File: src/rtl/csa_resolver_pkg.sv
// csa_resolver_pkg: shared state encodings and digit-step count helper for the carry-save blocks
package csa_resolver_pkg;
   typedef enum logic [1:0] {IDLE = 2'd0, RUN = 2'd1, DONE = 2'd2} state_t;
   function automatic int nd_calc(input int w, input int d);
      return (w + d) / d;
   endfunction
endpackage

File: src/rtl/csa_resolver_if.sv
// csa_resolver_if: operand and result valid/ready channels of the resolver
interface csa_resolver_if #(parameter int W = 8);
   logic         in_valid;
   logic         in_ready;
   logic [W-1:0] s_vec;
   logic [W-1:0] c_vec;
   logic         out_valid;
   logic         out_ready;
   logic [W+1:0] result;
   modport master (output in_valid, s_vec, c_vec, out_ready, input in_ready, out_valid, result);
   modport slave (input in_valid, s_vec, c_vec, out_ready, output in_ready, out_valid, result);
endinterface

File: src/rtl/csa_resolver_digit_add.sv
// csa_digit_add: combinational DIGIT-bit adder with carry in and carry out
module csa_digit_add #(parameter int DIGIT = 2) (
   input  logic [DIGIT-1:0] a,
   input  logic [DIGIT-1:0] b,
   input  logic             cin,
   output logic [DIGIT-1:0] sum,
   output logic             cout
);
   assign {cout, sum} = {1'b0, a} + {1'b0, b} + {{DIGIT{1'b0}}, cin};
endmodule

File: src/rtl/csa_resolver.sv
// csa_resolver: resolves a carry-save sum/carry pair to binary, DIGIT bits per clock
module csa_resolver
   import csa_resolver_pkg::*;
#(
   parameter int W     = 8,
   parameter int DIGIT = 2
) (
   input logic           clk,
   input logic           rst,
   csa_resolver_if.slave bus
);
   localparam int ND = nd_calc(W, DIGIT);
   localparam int NB = ND * DIGIT;
   localparam int CW = ND > 1 ? $clog2(ND) : 1;
   state_t           state, next;
   logic [NB-1:0]    a, b, res;
   logic [NB:0]      full;
   logic [CW-1:0]    cnt;
   logic             carry, dcout, last, accept;
   logic [DIGIT-1:0] dsum;
   csa_digit_add #(.DIGIT(DIGIT)) u_add (
      .a(a[DIGIT-1:0]), .b(b[DIGIT-1:0]), .cin(carry), .sum(dsum), .cout(dcout)
   );
   assign last   = cnt == CW'(ND - 1);
   assign accept = state == IDLE && bus.in_valid;
   assign full   = {carry, res};
   assign bus.result = full[W+1:0];
   always_ff @(posedge clk) state <= rst ? IDLE : next;
   always_comb begin
      bus.in_ready  = state == IDLE;
      bus.out_valid = state == DONE;
      next = state == IDLE ? (bus.in_valid ? RUN : IDLE) :
             state == RUN  ? (last ? DONE : RUN) :
             state == DONE ? (bus.out_ready ? IDLE : DONE) : IDLE;
   end
   // operands shift down so the adder always sees the current digit at bit 0;
   // resolved digits enter res from the top and land in place after ND steps
   always_ff @(posedge clk) begin
      if (rst) begin
         a     <= '0;
         b     <= '0;
         res   <= '0;
         cnt   <= '0;
         carry <= 1'b0;
      end else if (accept) begin
         a     <= NB'(bus.s_vec);
         b     <= NB'({bus.c_vec, 1'b0});
         cnt   <= '0;
         carry <= 1'b0;
      end else if (state == RUN) begin
         a     <= a >> DIGIT;
         b     <= b >> DIGIT;
         res   <= NB'({dsum, res} >> DIGIT);
         carry <= dcout;
         cnt   <= cnt + 1'b1;
      end
   end
endmodule

File: src/flat_wrapper.sv
// flat-port wrapper written by rule: the top's interface ports become plain ports
module csa_resolver_flat import csa_resolver_pkg::*;
#(
   parameter int W     = 8,
   parameter int DIGIT = 2
)
  (clk, rst, bus_in_valid, bus_s_vec, bus_c_vec, bus_out_ready, bus_in_ready, bus_out_valid, bus_result);
  csa_resolver_if #(.W(W)) bus_i ();
  input logic clk;
  input logic rst;
  input wire logic [$bits(bus_i.in_valid)-1:0] bus_in_valid;
  input wire logic [$bits(bus_i.s_vec)-1:0] bus_s_vec;
  input wire logic [$bits(bus_i.c_vec)-1:0] bus_c_vec;
  input wire logic [$bits(bus_i.out_ready)-1:0] bus_out_ready;
  output wire logic [$bits(bus_i.in_ready)-1:0] bus_in_ready;
  output wire logic [$bits(bus_i.out_valid)-1:0] bus_out_valid;
  output wire logic [$bits(bus_i.result)-1:0] bus_result;
  assign bus_i.in_valid = bus_in_valid;
  assign bus_i.s_vec = bus_s_vec;
  assign bus_i.c_vec = bus_c_vec;
  assign bus_i.out_ready = bus_out_ready;
  assign bus_in_ready = bus_i.in_ready;
  assign bus_out_valid = bus_i.out_valid;
  assign bus_result = bus_i.result;
  csa_resolver #(.W(W), .DIGIT(DIGIT)) u_core (.clk(clk), .rst(rst), .bus(bus_i));
endmodule
File: config.mk
export PLATFORM = asap7
export DESIGN_NAME = csa_resolver_flat
export DESIGN_NICKNAME = d
export VERILOG_FILES = /design/src/rtl/csa_resolver_pkg.sv /design/src/rtl/csa_resolver_if.sv /design/src/rtl/csa_resolver_digit_add.sv /design/src/rtl/csa_resolver.sv /design/src/flat_wrapper.sv
export SDC_FILE = /design/constraint.sdc
export NUM_CORES = 1
export LEC_CHECK = 0
export ABC_AREA = 1
export BUFFER_PORTS_ARGS = -buffer_cell BUFx2_ASAP7_75t_R
export CAP_MARGIN = 20
export CELL_PAD_IN_SITES_DETAIL_PLACEMENT = 0
export CELL_PAD_IN_SITES_GLOBAL_PLACEMENT = 1
export CORE_MARGIN = 1
export CORE_UTILIZATION = 45
export CORNER = WC
export CTS_BUF_LIST = BUFx8_ASAP7_75t_R
export DETAILED_ROUTE_END_ITERATION = 12
export PLACE_DENSITY = 0.81
export SYNTH_ARGS = -nofsm -noshare
export SYNTH_HDL_FRONTEND = slang
export SYNTH_HIERARCHICAL = 1
export SYNTH_MINIMUM_KEEP_SIZE = 0
export SYNTH_SLANG_ARGS = --single-unit
File: constraint.sdc
# times in ps, capacitances in fF
create_clock -name clk -period 400 [get_ports clk]
set_clock_uncertainty 15 [all_clocks]
set_input_delay 80 -clock clk [delete_from_list [all_inputs] [get_ports clk]]
set_output_delay 80 -clock clk [all_outputs]
set_load 5 [all_outputs]
==> out/qor.log, run 1 <==
[run] max-capacitance violation count 0
[clock_tree] TritonCTS clock tree done
[power_and_ir_drop] net switching power 0.00005248 W
[place] gp weighted congestion 0.4945
[synth] Syn Area/Cell 0.1257 µm²
[synth] number of flip-flops and latches in the synthesized netlist 33
[floorplanning] die boundary height 9.399 µm
[critical_path] maximum fanout along the worst path 5
[synth] sequential fraction of the synthesis area 39.05%
[floorplanning] Boundary Pins 32
[clock_tree] later-pin clock latency in the skew report 67 ps
[routing] total number of vias 1562
[power_and_ir_drop] proportion of power drawn by combinational gates 18.1%
[final_layout] antenna diode instance count 0
[place] total instance count after detailed placement 277
[clock_tree] CTS H-tree lvls 2
[clock_tree] clock tree root buffer cell BUFx8_ASAP7_75t_R
[floorplanning] die span in x 9.399 µm
[synth] synthesized netlist net count 218
[grt] global-route wire length before repair 655 µm
[timing] fmax 2613 MHz
[critical_path] beginning of the critical path u_core/state[0]
[power_and_ir_drop] Internal Power 0.0001303 W
[final_layout] number of nets in the layout 255
[routing] drt drc 0
[critical_path] critical path startpoint category flip-flop
[timing] Setup TNS 0 ps
[critical_path] count of cell instances traversed by the critical path 2
[floorplanning] core area 53.54 µm²
[timing] final setup margin 17.30 ps
[timing] setup repair after global routing missed its margin no
[critical_path] capturing element of the worst setup path bus_in_ready
[final_layout] Layout Utilization 54.66%
[clock_tree] cts bufs inserted 5
[critical_path] critical path data required time 305 ps
[critical_path] launch point of the worst reg-to-reg path u_core/state[0]
[routing] post-detailed-route wirelength per cell 1.323 µm
[place] Detailed Place HPWL 278.6 µm
[routing] number of search-and-repair iterations in the first detailed-routing pass 2
[power_and_ir_drop] switching share of total power 28.66%
[routing] final antenna-violating net count 0
[critical_path] nature of the critical path endpoint output port
[synth] netlist area before placement 24.64 µm²
[floorplanning] Initial Util 46.02%
[final_layout] fill cell count 306
[timing] slew margin rel. 53.96%
[critical_path] slowest CP cell DFFHQNx1_ASAP7_75t_R
[timing] number of slew-limit violations in the final report 0
[final_layout] register area 9.637 µm²
[critical_path] register-to-register setup slack 38 ps
[critical_path] list of cells traversed by the critical path AND2x2 > BUFx2
[grt] Remaining Overflow, GRT 0
[routing] Iteration-0 DRC Markers 8
[final_layout] leading cell types in the layout, fill and taps excluded BUFx2_ASAP7_75t_R (37), INVx1_ASAP7_75t_R (36), AOI21x1_ASAP7_75t_R (32), DFFHQNx1_ASAP7_75t_R (32), NAND2x1_ASAP7_75t_R (21)
[timing] slew at the pin closest to its max-slew limit 147.3 ps
[place] port buffer count 31
[final_layout] most frequent standard cell in the layout excluding fill and tap cells BUFx2_ASAP7_75t_R
[power_and_ir_drop] sequential share of power 47.3%
[grt] pin count of the biggest net entering global routing 27
[routing] DR WL M4 33 µm
[final_layout] fraction of final layout cells sized beyond drive strength 1 28.21%
[critical_path] arrival time of data at the critical path endpoint 288 ps
[timing] setup violators final 0
[critical_path] count of buffering cells on the critical path with inverters included 1
[synth] Mapped Cells 196
[synth] cell types occupying the most area after synthesis DFFHQNx1_ASAP7_75t_R (39%), AOI21x1_ASAP7_75t_R (15%), NAND2x1_ASAP7_75t_R (7.5%)
[power_and_ir_drop] clock power share 34.6%
[power_and_ir_drop] areal power density over the cells 6257 mW/mm²
[run_status] outcome finished clean
[critical_path] cell count of the worst reg-to-reg path 6
[timing] crit share post-route 95.67%
[routing] wire length the detailed router placed on M2 156 µm
[synth] Synthesis Warnings 34
[critical_path] Top delay family on crit path flip-flops
[routing] M3 WL 179 µm
[grt] global-route usage over all layers 5.764%
[synth] synth unique cells 24
[critical_path] reg-to-reg endpoint u_core/b[4]
[clock_tree] number of sinks driven by the clock tree 33
[clock_tree] Clock Path Buffers 2
[grt] via count of the first global-routing pass 1564
[final_layout] synth-to-layout area growth 18.76%
[timing] worst hold-check slack 29.65 ps
[routing] routed via count divided by cell count 5.424
[clock_tree] clock-pin slew of the registers on the worst-case setup and hold paths 22 ps
[routing] total detailed-routing wirelength 381 µm
[synth] most area-hungry cell type in the Yosys netlist DFFHQNx1_ASAP7_75t_R
[critical_path] stage delay of the slowest cell on the critical path 105 ps
[floorplanning] number of placement rows 27
[final_layout] Multi-input gate area 11.87 µm²
[power_and_ir_drop] worst vdd ir 0.001888 V
[timing] final hold viol count 0
[worst_hold_path] HP Class input pin to flip-flop
[synth] fraction of synthesized cell area taken by the top area cell type 39.05%
[timing] post-layout min period 382.7 ps
[place] worst slack, placed 38.33 ps
[critical_path] Crit Path Category flip-flop to output port
[power_and_ir_drop] leakage power total 324.7 nW
[final_layout] non-filler cells, final 288
[floorplanning] Die ar. 88.34 µm²
routing by layer:
layer / vias to the layer above / global-route usage (%) / share of wire [%]
M1: 673 / - / -
M5: 0 / 1.947 / 3.1
M6: 0 / 0 / 0
M7: - / 0 / 0
M3: 64 / 11.12 / 47
M2: 809 / 12.13 / 41
M4: 16 / 2.981 / 8.7
cell usage after synthesis:
cell type / count
OR3x1_ASAP7_75t_R: 1
NAND3x2_ASAP7_75t_R: 1
BUFx6f_ASAP7_75t_R: 2
BUFx3_ASAP7_75t_R: 4
OA21x2_ASAP7_75t_R: 3
NOR2x1_ASAP7_75t_R: 15
NAND2x1_ASAP7_75t_R: 21
NAND3x1_ASAP7_75t_R: 4
AOI22x1_ASAP7_75t_R: 4
AO21x1_ASAP7_75t_R: 8
INVx2_ASAP7_75t_R: 2
DFFHQNx1_ASAP7_75t_R: 33
AOI211x1_ASAP7_75t_R: 1
INVx3_ASAP7_75t_R: 5
INVx1_ASAP7_75t_R: 36
BUFx2_ASAP7_75t_R: 3
FAx1_ASAP7_75t_R: 2
NOR3x1_ASAP7_75t_R: 1
AND3x1_ASAP7_75t_R: 3
OAI21x1_ASAP7_75t_R: 8
AOI21x1_ASAP7_75t_R: 32
AND2x2_ASAP7_75t_R: 4
BUFx4f_ASAP7_75t_R: 2
OR2x2_ASAP7_75t_R: 1
through the flow:
stage,power [W],instance area (µm²)
3_5_place_dp,0.0001225,27.92
3_3_place_gp,0.0001223,27.92
4_1_cts,0.0001843,29.01
5_1_grt,0.0001886,29.26
6_report,0.0001831,29.26
2_1_floorplan,0.0001160,24.64
tightest hold or removal path, delay by kind of cell:
| kind | cells | cell delay [ps] |
|---|---|---|
| buf+inv | 1 | 24 |
| compound gates | 1 | 15 |
| simple gates | 1 | 13 |
flip-flops by register name, summed over array words and instances (netlist names):
signal and cells:
u_core/a 8, u_core/bus.result 10, u_core/state 2, u_core/cnt 3, u_core/carry 1, u_core/b 9
cells by family (layout without fill, tap and decap cells):
| family | Yosys count | count (layout) | share of synthesized area, % |
|---|---|---|---|
| DFF | 33 | 33 | 39.05 |
| AOI/OAI and AO/OA | 56 | 56 | 26.09 |
| buffers and inverters | 54 | 92 | 12.78 |
| and+or+nand+nor | 51 | 51 | 20.41 |
| adders and majority gates | 2 | 2 | 1.657 |
cell type report:
cell class,instances,share of cell area (%)
Tap cell,54,5.381
Clock inverter,3,0.6976
Timing Repair Buffer,41,10.41
Clock buffer,5,2.990
Inverter,43,7.025
Multi-Input combinational cell,109,40.56
Sequential cell,33,32.93
power by group through the flow:
stage	registers (W)	clock network, W	logic [W]
2_1_floorplan	0.0000887	0	0.0000274
3_3_place_gp	0.0000891	0	0.0000332
3_5_place_dp	0.0000891	0	0.0000333
4_1_cts	0.0000867	0.0000642	0.0000335
5_1_grt	0.0000870	0.0000667	0.0000350
6_report	0.0000866	0.0000633	0.0000332
how the worst min path moves through the flow:
stage,start,endpoint,slack [ps],cells after the start
after floorplan,u_core/bus.result[2],u_core/bus.result[0],65,1
after global placement,u_core/bus.result[2],u_core/bus.result[0],68,1
after detailed placement,u_core/bus.result[2],u_core/bus.result[0],69,1
after CTS,bus_c_vec[6],u_core/b[7],29,3
after global routing,bus_c_vec[6],u_core/b[7],28,3
final,bus_c_vec[6],u_core/b[7],30,3
what timing repair did:
action / in CTS / in global routing
setup endpoints to repair: 1 / 1
hold buffers: 0 / 0
setup buffers: 0 / 3
pin swaps: 0 / 0
gates resized for setup: 1 / 0
Note: power is estimated with default switching activity, not from simulation.
==> run 2, diff against run 1 <==
--- a/config.mk
+++ b/config.mk
@@ -5,17 +5,17 @@
 export SDC_FILE = /design/constraint.sdc
 export NUM_CORES = 1
 export LEC_CHECK = 0
-export ABC_AREA = 1
+export ABC_AREA = 0
 export BUFFER_PORTS_ARGS = -buffer_cell BUFx2_ASAP7_75t_R
 export CAP_MARGIN = 20
 export CELL_PAD_IN_SITES_DETAIL_PLACEMENT = 0
 export CELL_PAD_IN_SITES_GLOBAL_PLACEMENT = 1
 export CORE_MARGIN = 1
-export CORE_UTILIZATION = 45
+export CORE_UTILIZATION = 46
 export CORNER = WC
 export CTS_BUF_LIST = BUFx8_ASAP7_75t_R
 export DETAILED_ROUTE_END_ITERATION = 12
-export PLACE_DENSITY = 0.81
+export PLACE_DENSITY = 0.82
 export SYNTH_ARGS = -nofsm -noshare
 export SYNTH_HDL_FRONTEND = slang
 export SYNTH_HIERARCHICAL = 1
==> run 2 against run 1 <==
  * Maximum frequency decreased by 2.5%
  * Design area grew 8.5%
  * Sequential power grew 1%
  * Global-route usage rose by 0.35 points
  * Power increased by 10%
  * Clock power grew 16%
  * First-iteration DRC count rose to 5.5 times the previous value
  * Sequential share of layout area decreased by 2.6 points
==> out/qor.log, run 2 <==
[critical_path] nature of the critical path endpoint output port
[final_layout] synth-to-layout area growth 13.32%
[place] worst slack, placed 36.44 ps [-1.886 ps]
[place] Detailed Place HPWL 316.9 µm [+14%]
[routing] number of search-and-repair iterations in the first detailed-routing pass 3 [+1]
[clock_tree] count of instances resized after the clock tree is built 0 [-1]
[synth] cell with the most instances after synthesis DFFHQNx1_ASAP7_75t_R
[synth] number of flip-flops and latches in the synthesized netlist 33 [unchanged]
[clock_tree] later-pin clock latency in the skew report 66 ps [about the same]
[worst_hold_path] WHS Path Cells 2 [-1]
[synth] most area-hungry cell type in the Yosys netlist DFFHQNx1_ASAP7_75t_R
[timing] worst hold-check slack 24.04 ps [-5.605 ps]
[synth] Async S/R FF share, synth 0% [unchanged]
[clock_tree] cts-stage hold buffer count 0 [unchanged]
[synth] Mapped Cells 227 [+16%]
[run] max-capacitance violation count 0 [unchanged]
[floorplanning] Boundary Pins 32 [unchanged]
[critical_path] Crit Path Category flip-flop to output port
[critical_path] critical path data required time 305 ps [about the same]
[grt] pin count of the biggest net entering global routing 28 [+3.7%]
[synth] synthesized netlist net count 249 [+14%]
[clock_tree] clock-pin slew of the registers on the worst-case setup and hold paths 21 ps [about the same]
[final_layout] Layout Utilization 54.02% [-0.64 points]
[clock_tree] cts bufs inserted 5 [unchanged]
[routing] total detailed-routing wirelength 453 µm [+19%]
[grt] global-route usage over all layers 6.117% [+0.35 points]
[synth] share of the synthesized area in compound gates (AO/OA/AOI/OAI) 27.94% [+1.8 points]
[timing] number of slew-limit violations in the final report 0 [unchanged]
[synth] largest family of logic cells by synthesized area compound AO/OA/AOI/OAI gates
[critical_path] stage delay of the slowest cell on the critical path 86 ps [-19 ps]
[synth] adder and majority cell fraction of the synthesized area 1.457% [-0.20 points]
[routing] routed via count divided by cell count 6.026 [+11%]
[timing] Setup TNS 0 ps [unchanged]
[synth] synth unique cells 26 [+8.3%]
[power_and_ir_drop] worst vdd ir 0.002259 V [+20%]
[critical_path] slowest CP cell DFFHQNx1_ASAP7_75t_R
[critical_path] maximum fanout along the worst path 19 [+14]
[timing] setup repair after global routing missed its margin no
[critical_path] list of cells traversed by the critical path BUFx3 > AND2x2 > BUFx2
[timing] slew at the pin closest to its max-slew limit 130.8 ps [-16.54 ps]
[timing] fmax 2547 MHz [-2.5%]
[routing] post-detailed-route wirelength per cell 1.490 µm [+13%]
[critical_path] Top delay family on crit path buffers and inverters
[place] gp weighted congestion 0.5067 [+2.5%]
[synth] simple-gate portion of the synthesized area 19.25% [-1.2 points]
[final_layout] Largest register FFs 10 [unchanged]
[synth] netlist area before placement 28.02 µm² [+14%]
[grt] Remaining Overflow, GRT 0 [unchanged]
[final_layout] number of nets in the layout 269 [+5.5%]
[critical_path] launch point of the worst reg-to-reg path u_core/state[1]
[floorplanning] Initial Util 47.67% [+1.6 points]
[critical_path] register-to-register setup slack 29 ps [-9 ps]
[timing] final setup margin 7.420 ps [-9.880 ps]
[floorplanning] die span in x 9.805 µm [+4.3%]
[synth] ys flop type DFFHQNx1_ASAP7_75t_R
[grt] global-route wire length before repair 764 µm [+17%]
[final_layout] antenna diode instance count 0 [unchanged]
[clock_tree] CTS H-tree lvls 2 [unchanged]
[routing] final antenna-violating net count 0 [unchanged]
[worst_hold_path] HP Class input pin to flip-flop
[routing] Iteration-0 DRC Markers 44 [+36]
[timing] slew margin rel. 59.12% [+5.2 points]
[final_layout] leading cell types in the layout, fill and taps excluded BUFx2_ASAP7_75t_R (38), INVx1_ASAP7_75t_R (32), DFFHQNx1_ASAP7_75t_R (32)
[critical_path] arrival time of data at the critical path endpoint 298 ps [+10 ps]
[timing] setup violators final 0 [unchanged]
[power_and_ir_drop] leakage power total 389.1 nW [+20%]
[critical_path] reg-to-reg endpoint u_core/bus.result[2]
[place] total placed instance area 30.18 µm² [+8.1%]
[timing] crit share post-route 98.14% [+2.5 points]
[critical_path] critical path startpoint category flip-flop
[timing] post-layout min period 392.6 ps [+9.880 ps]
[final_layout] fill cell count 321 [+4.9%]
[critical_path] cell count of the worst reg-to-reg path 5 [-1]
[final_layout] fraction of final layout cells sized beyond drive strength 1 43.95% [+16 points]
[synth] most frequent cells after synthesis DFFHQNx1_ASAP7_75t_R (33), INVx1_ASAP7_75t_R (32), BUFx2_ASAP7_75t_R (21)
[timing] final hold viol count 0 [unchanged]
[final_layout] post-route standard cell area excluding fillers 31.76 µm² [+8.5%]
[synth] fraction of synthesized cell area taken by the top area cell type 34.34% [-4.7 points]
[floorplanning] die boundary height 9.805 µm [+4.3%]
[place] port buffer count 31 [unchanged]
[floorplanning] core area 58.79 µm² [+9.8%]
[synth] cell types occupying the most area after synthesis DFFHQNx1_ASAP7_75t_R (34%), OA31x2_ASAP7_75t_R (6.2%), AND3x1_ASAP7_75t_R (5.9%)
[grt] via count of the first global-routing pass 1766 [+13%]
[clock_tree] clock tree root buffer cell BUFx8_ASAP7_75t_R
[clock_tree] TritonCTS clock tree done
[routing] total number of vias 1832 [+17%]
[floorplanning] number of placement rows 28 [+3.7%]
[worst_hold_path] worst-case hold path end point u_core/state[1]
[synth] sequential fraction of the synthesis area 34.34% [-4.7 points]
[clock_tree] number of sinks driven by the clock tree 33 [unchanged]
[clock_tree] Clock Path Buffers 2 [unchanged]
[synth] Syn Area/Cell 0.1234 µm² [-1.8%]
[power_and_ir_drop] areal power density over the cells 6346 mW/mm² [+1.4%]
[critical_path] count of buffering cells on the critical path with inverters included 2 [+1]
[synth] Synthesis Warnings 34 [unchanged]
[final_layout] most frequent standard cell in the layout excluding fill and tap cells BUFx2_ASAP7_75t_R
[synth] XOR/XNOR Fraction of Synth Area 0% [unchanged]
[worst_hold_path] Worst Min Path Start rst
[run_status] outcome finished clean
[floorplanning] Die ar. 96.14 µm² [+8.8%]
[routing] drt drc 0 [unchanged]
==> run 2: final cells by class <==
| class | instances | area [µm²] | area share [%] |
|---|---|---|---|
| clock buffers | 7 | 1.225 | 3.857 |
| flip-flops and latches | 33 | 9.637 | 30.35 |
| well taps | 56 | 1.633 | 5.142 |
| clock inverters | 1 | 0.05832 | 0.1837 |
| repair buffers | 46 | 3.762 | 11.85 |
| multi-input cells | 123 | 13.63 | 42.93 |
| inverters | 38 | 1.808 | 5.693 |
==> run 2: what timing repair did <==
item	in CTS	in global routing
setup buffers	3	0
hold endpoints to repair	0	0
endpoints found under the setup margin	1	0
==> run 2: logic make-up after synthesis <==
family,count (synthesis)
buf+inv,71
compound gates,62
simple gates,59
flops,33
fa+ha+maj,2
==> run 2: worst max-delay path by stage <==
stage / endpoint / depth (start not counted) / slack, ps / from
after floorplan: u_core/bus.result[9] / 7 / 11 / u_core/a[0]
after global placement: bus_out_valid / 3 / 37 / u_core/state[1]
final: bus_in_ready / 3 / 7 / u_core/state[0]
after detailed placement: u_core/bus.result[7] / 3 / 36 / u_core/state[1]
after global routing: bus_in_ready / 3 / 0.3 / u_core/state[0]
after CTS: bus_in_ready / 3 / 6 / u_core/state[0]
==> run 2: through the flow <==
step	power (W)	cells
3_3_place_gp	0.0001302	293
4_1_cts	0.0002024	304
3_5_place_dp	0.0001304	293
5_1_grt	0.0002074	304
2_1_floorplan	0.0001273	227
6_report	0.0002015	304
==> run 2: worst register-to-register path, delay by kind of cell (launching register included) <==
| kind | cells | stage delay, ps |
|---|---|---|
| buf+inv | 3 | 111 |
| compound gates | 1 | 65 |
| flops | 1 | 96 |
| simple gates | 1 | 67 |
==> run 2: where the power goes <==
| group | switching (W) | total (W) | leakage [nW] | internal, W |
|---|---|---|---|---|
| clock | 0.0000269 | 0.0000737 | 23.8 | 0.0000467 |
| sequential | 0.00000292 | 0.0000876 | 89.6 | 0.0000846 |
| combinational | 0.0000199 | 0.0000402 | 276 | 0.0000200 |
| total | 0.0000498 | 0.000202 | 389 | 0.000151 |
==> run 2: metal layers <==
layer,wire [µm],up-vias,track usage [%]
M1,-,775,-
M2,183,969,12.38
M3,222,67,12.59
M4,27,21,2.304
M5,20,0,2.445
M6,0,0,0
M7,0,-,0
==> run 3, diff against run 2 <==
--- a/config.mk
+++ b/config.mk
@@ -16,6 +16,7 @@
 export CTS_BUF_LIST = BUFx8_ASAP7_75t_R
 export DETAILED_ROUTE_END_ITERATION = 12
 export PLACE_DENSITY = 0.82
+export REMOVE_ABC_BUFFERS = 1
 export SYNTH_ARGS = -nofsm -noshare
 export SYNTH_HDL_FRONTEND = slang
 export SYNTH_HIERARCHICAL = 1
==> constraint.sdc (replaced) <==
# times in ps, capacitances in fF
create_clock -name clk -period 400 [get_ports clk]
set_clock_uncertainty 15 [all_clocks]
set_input_delay 60 -clock clk [delete_from_list [all_inputs] [get_ports clk]]
set_output_delay 60 -clock clk [all_outputs]
set_load 5 [all_outputs]
==> run 3 against run 2 <==
  * Count of clock-buffer cells in the layout is 1 lower
  * Combinational power hardly changed
  * Die area stayed put
  * Setup slack better by 3.0 ps
  * Register-to-register slack better by 20 ps
  * Maximum frequency is 0.77% higher
  * Critical path depth stayed put
  * Clock power is 12% lower
  * Sequential power hardly changed
  * Hold slack worse by 21 ps
  * Global-route usage is 0.076 points lower
  * Power is 4.0% lower
  * Critical path type unchanged
  * Highest routed layer unchanged
==> out/qor.log, run 3 (synthesis results as in run 2) <==
[run_status] outcome finished clean
[critical_path] beginning of the critical path u_core/state[1]
[grt] via count of the first global-routing pass 1725 [-2.3%]
[grt] global-route usage over all layers 6.042% [-0.076 points]
[timing] final setup margin 10.42 ps [+3.002 ps]
[final_layout] register area 9.637 µm² [unchanged]
[routing] Iteration-0 DRC Markers 35 [-20%]
[place] total placed instance area 29.90 µm² [-0.92%]
[place] Detailed Place HPWL 310.6 µm [-2.0%]
[routing] total number of vias 1844 [+0.66%]
[clock_tree] clock-pin slew of the registers on the worst-case setup and hold paths 20 ps [about the same]
[floorplanning] Initial Util 47.67% [unchanged]
[grt] global-route wire length before repair 760 µm [-0.52%]
[final_layout] number of nets in the layout 264 [-1.9%]
[timing] post-layout min period 389.6 ps [-3.002 ps]
[grt] pin count of the biggest net entering global routing 21 [-25%]
[power_and_ir_drop] leakage power total 371.9 nW [-4.4%]
[timing] setup violators final 0 [unchanged]
[critical_path] reg-to-reg endpoint u_core/bus.result[9]
[routing] routed via count divided by cell count 6.188 [+2.7%]
[power_and_ir_drop] areal power density over the cells 6227 mW/mm² [-1.9%]
[critical_path] capturing element of the worst setup path bus_in_ready
[final_layout] fill cell count 345 [+7.5%]
[final_layout] leading cell types in the layout, fill and taps excluded BUFx2_ASAP7_75t_R (35), INVx1_ASAP7_75t_R (33), DFFHQNx1_ASAP7_75t_R (32)
[critical_path] maximum fanout along the worst path 20 [+1]
[floorplanning] Boundary Pins 32 [unchanged]
[critical_path] slowest CP cell DFFHQNx2_ASAP7_75t_R
[run] max-capacitance violation count 0 [unchanged]
[routing] number of search-and-repair iterations in the first detailed-routing pass 2 [-1]
[power_and_ir_drop] total power after layout 0.0001934 W [-4.0%]
[critical_path] stage delay of the slowest cell on the critical path 113 ps [+27 ps]
[routing] final antenna-violating net count 0 [unchanged]
[floorplanning] Die ar. 96.14 µm² [unchanged]
[timing] number of slew-limit violations in the final report 0 [unchanged]
[routing] drt drc 0 [unchanged]
[timing] setup repair after global routing missed its margin no
[clock_tree] TritonCTS clock tree done
[clock_tree] later-pin clock latency in the skew report 66 ps [about the same]
[critical_path] cell count of the worst reg-to-reg path 6 [+1]
[critical_path] critical path startpoint category flip-flop
[critical_path] count of buffering cells on the critical path with inverters included 2 [unchanged]
[critical_path] list of cells traversed by the critical path BUFx6f > AND2x2 > BUFx2
[critical_path] Top delay family on crit path flip-flops
[final_layout] Multi-input gate area 13.63 µm² [unchanged]
[timing] slew at the pin closest to its max-slew limit 122.8 ps [-8.003 ps]
[critical_path] Crit Path Category flip-flop to output port
[final_layout] Largest register FFs 10 [unchanged]
[timing] crit share post-route 97.39% [-0.75 points]
[critical_path] register-to-register setup slack 49 ps [+20 ps]
[floorplanning] core area 58.79 µm² [unchanged]
[critical_path] nature of the critical path endpoint output port
[critical_path] count of cell instances traversed by the critical path 3 [unchanged]
[worst_hold_path] HP Class input pin to flip-flop
[critical_path] launch point of the worst reg-to-reg path u_core/a[0]
[routing] total detailed-routing wirelength 445 µm [-1.8%]
[clock_tree] cts bufs inserted 5 [unchanged]
[final_layout] fraction of final layout cells sized beyond drive strength 1 42.15% [-1.8 points]
[place] port buffer count 31 [unchanged]
[final_layout] antenna diode instance count 0 [unchanged]
[final_layout] synth-to-layout area growth 10.82%
[grt] Remaining Overflow, GRT 0 [unchanged]
[clock_tree] Clock Path Buffers 2 [unchanged]
[clock_tree] CTS H-tree lvls 2 [unchanged]
[timing] slew margin rel. 61.62% [+2.5 points]
[routing] post-detailed-route wirelength per cell 1.493 µm [+0.21%]
[floorplanning] die boundary height 9.805 µm [unchanged]
[final_layout] post-route standard cell area excluding fillers 31.06 µm² [-2.2%]
[final_layout] most frequent standard cell in the layout excluding fill and tap cells BUFx2_ASAP7_75t_R
[timing] worst hold-check slack 2.572 ps [-21.47 ps]
[floorplanning] number of placement rows 28 [unchanged]
[floorplanning] die span in x 9.805 µm [unchanged]
[power_and_ir_drop] worst vdd ir 0.001854 V [-18%]
[place] gp weighted congestion 0.4931 [-2.7%]
[timing] fmax 2567 MHz [+0.77%]
[timing] final hold viol count 0 [unchanged]
[critical_path] arrival time of data at the critical path endpoint 315 ps [+17 ps]
[critical_path] critical path data required time 325 ps [+20 ps]
[clock_tree] clock tree root buffer cell BUFx8_ASAP7_75t_R
[clock_tree] number of sinks driven by the clock tree 33 [unchanged]
[clock_tree] number of setup buffers added after CTS 0 [-3]
[place] worst slack, placed 42.79 ps [+6.349 ps]
run 3: changes by cell type in the layout (fill, tap and decap cells not counted), sizes merged:
cell	before	now
BUF	53	47
run 3: repair_timing:
action                     4_1_cts  5_1_grt
hold buffers                     0        0
gates resized for setup          2        0
setup endpoints to repair        1        0
run 3: metal layers:
layer / up-vias / track usage, % / wire, µm
M7: - / 0 / 0
M6: 0 / 0 / 0
M5: 0 / 2.314 / 17
M4: 20 / 2.933 / 36
M3: 79 / 11.56 / 213
M2: 981 / 12.74 / 178
M1: 764 / - / -
run 3: worst min-delay path by stage:
| stage | startpoint | endpoint | slack, ps | cells past startpoint |
|---|---|---|---|---|
| after floorplan | rst | u_core/state[1] | 36 | 1 |
| after detailed placement | rst | u_core/state[1] | 74 | 2 |
| final | rst | u_core/state[1] | 3 | 2 |
| after global placement | rst | u_core/state[1] | 74 | 2 |
| after CTS | rst | u_core/state[1] | 2 | 2 |
| after global routing | rst | u_core/state[1] | 3 | 2 |
run 3: power by group:
| group | switching, W | internal (W) | total (W) |
|---|---|---|---|
| Sequential | 0.00000292 | 0.0000846 | 0.0000876 |
| Clock | 0.0000251 | 0.0000401 | 0.0000652 |
| Combinational | 0.0000200 | 0.0000202 | 0.0000405 |
run 3: cell type report:
class,instances,area share [%]
Sequential cell,33,31.03
Timing Repair Buffer,41,10.47
Inverter,38,5.822
Clock buffer,6,3.380
Multi-Input combinational cell,123,43.90
Clock inverter,1,0.1408
Tap cell,56,5.258
run 3: metrics by stage:
step	cells	TNS (ps)	utilization, %
3_3_place_gp	291	0	50.87
5_1_grt	298	0	52.83
6_report	298	0	52.83
3_5_place_dp	291	0	50.87
4_1_cts	298	0	52.83
2_1_floorplan	194	-4165	-
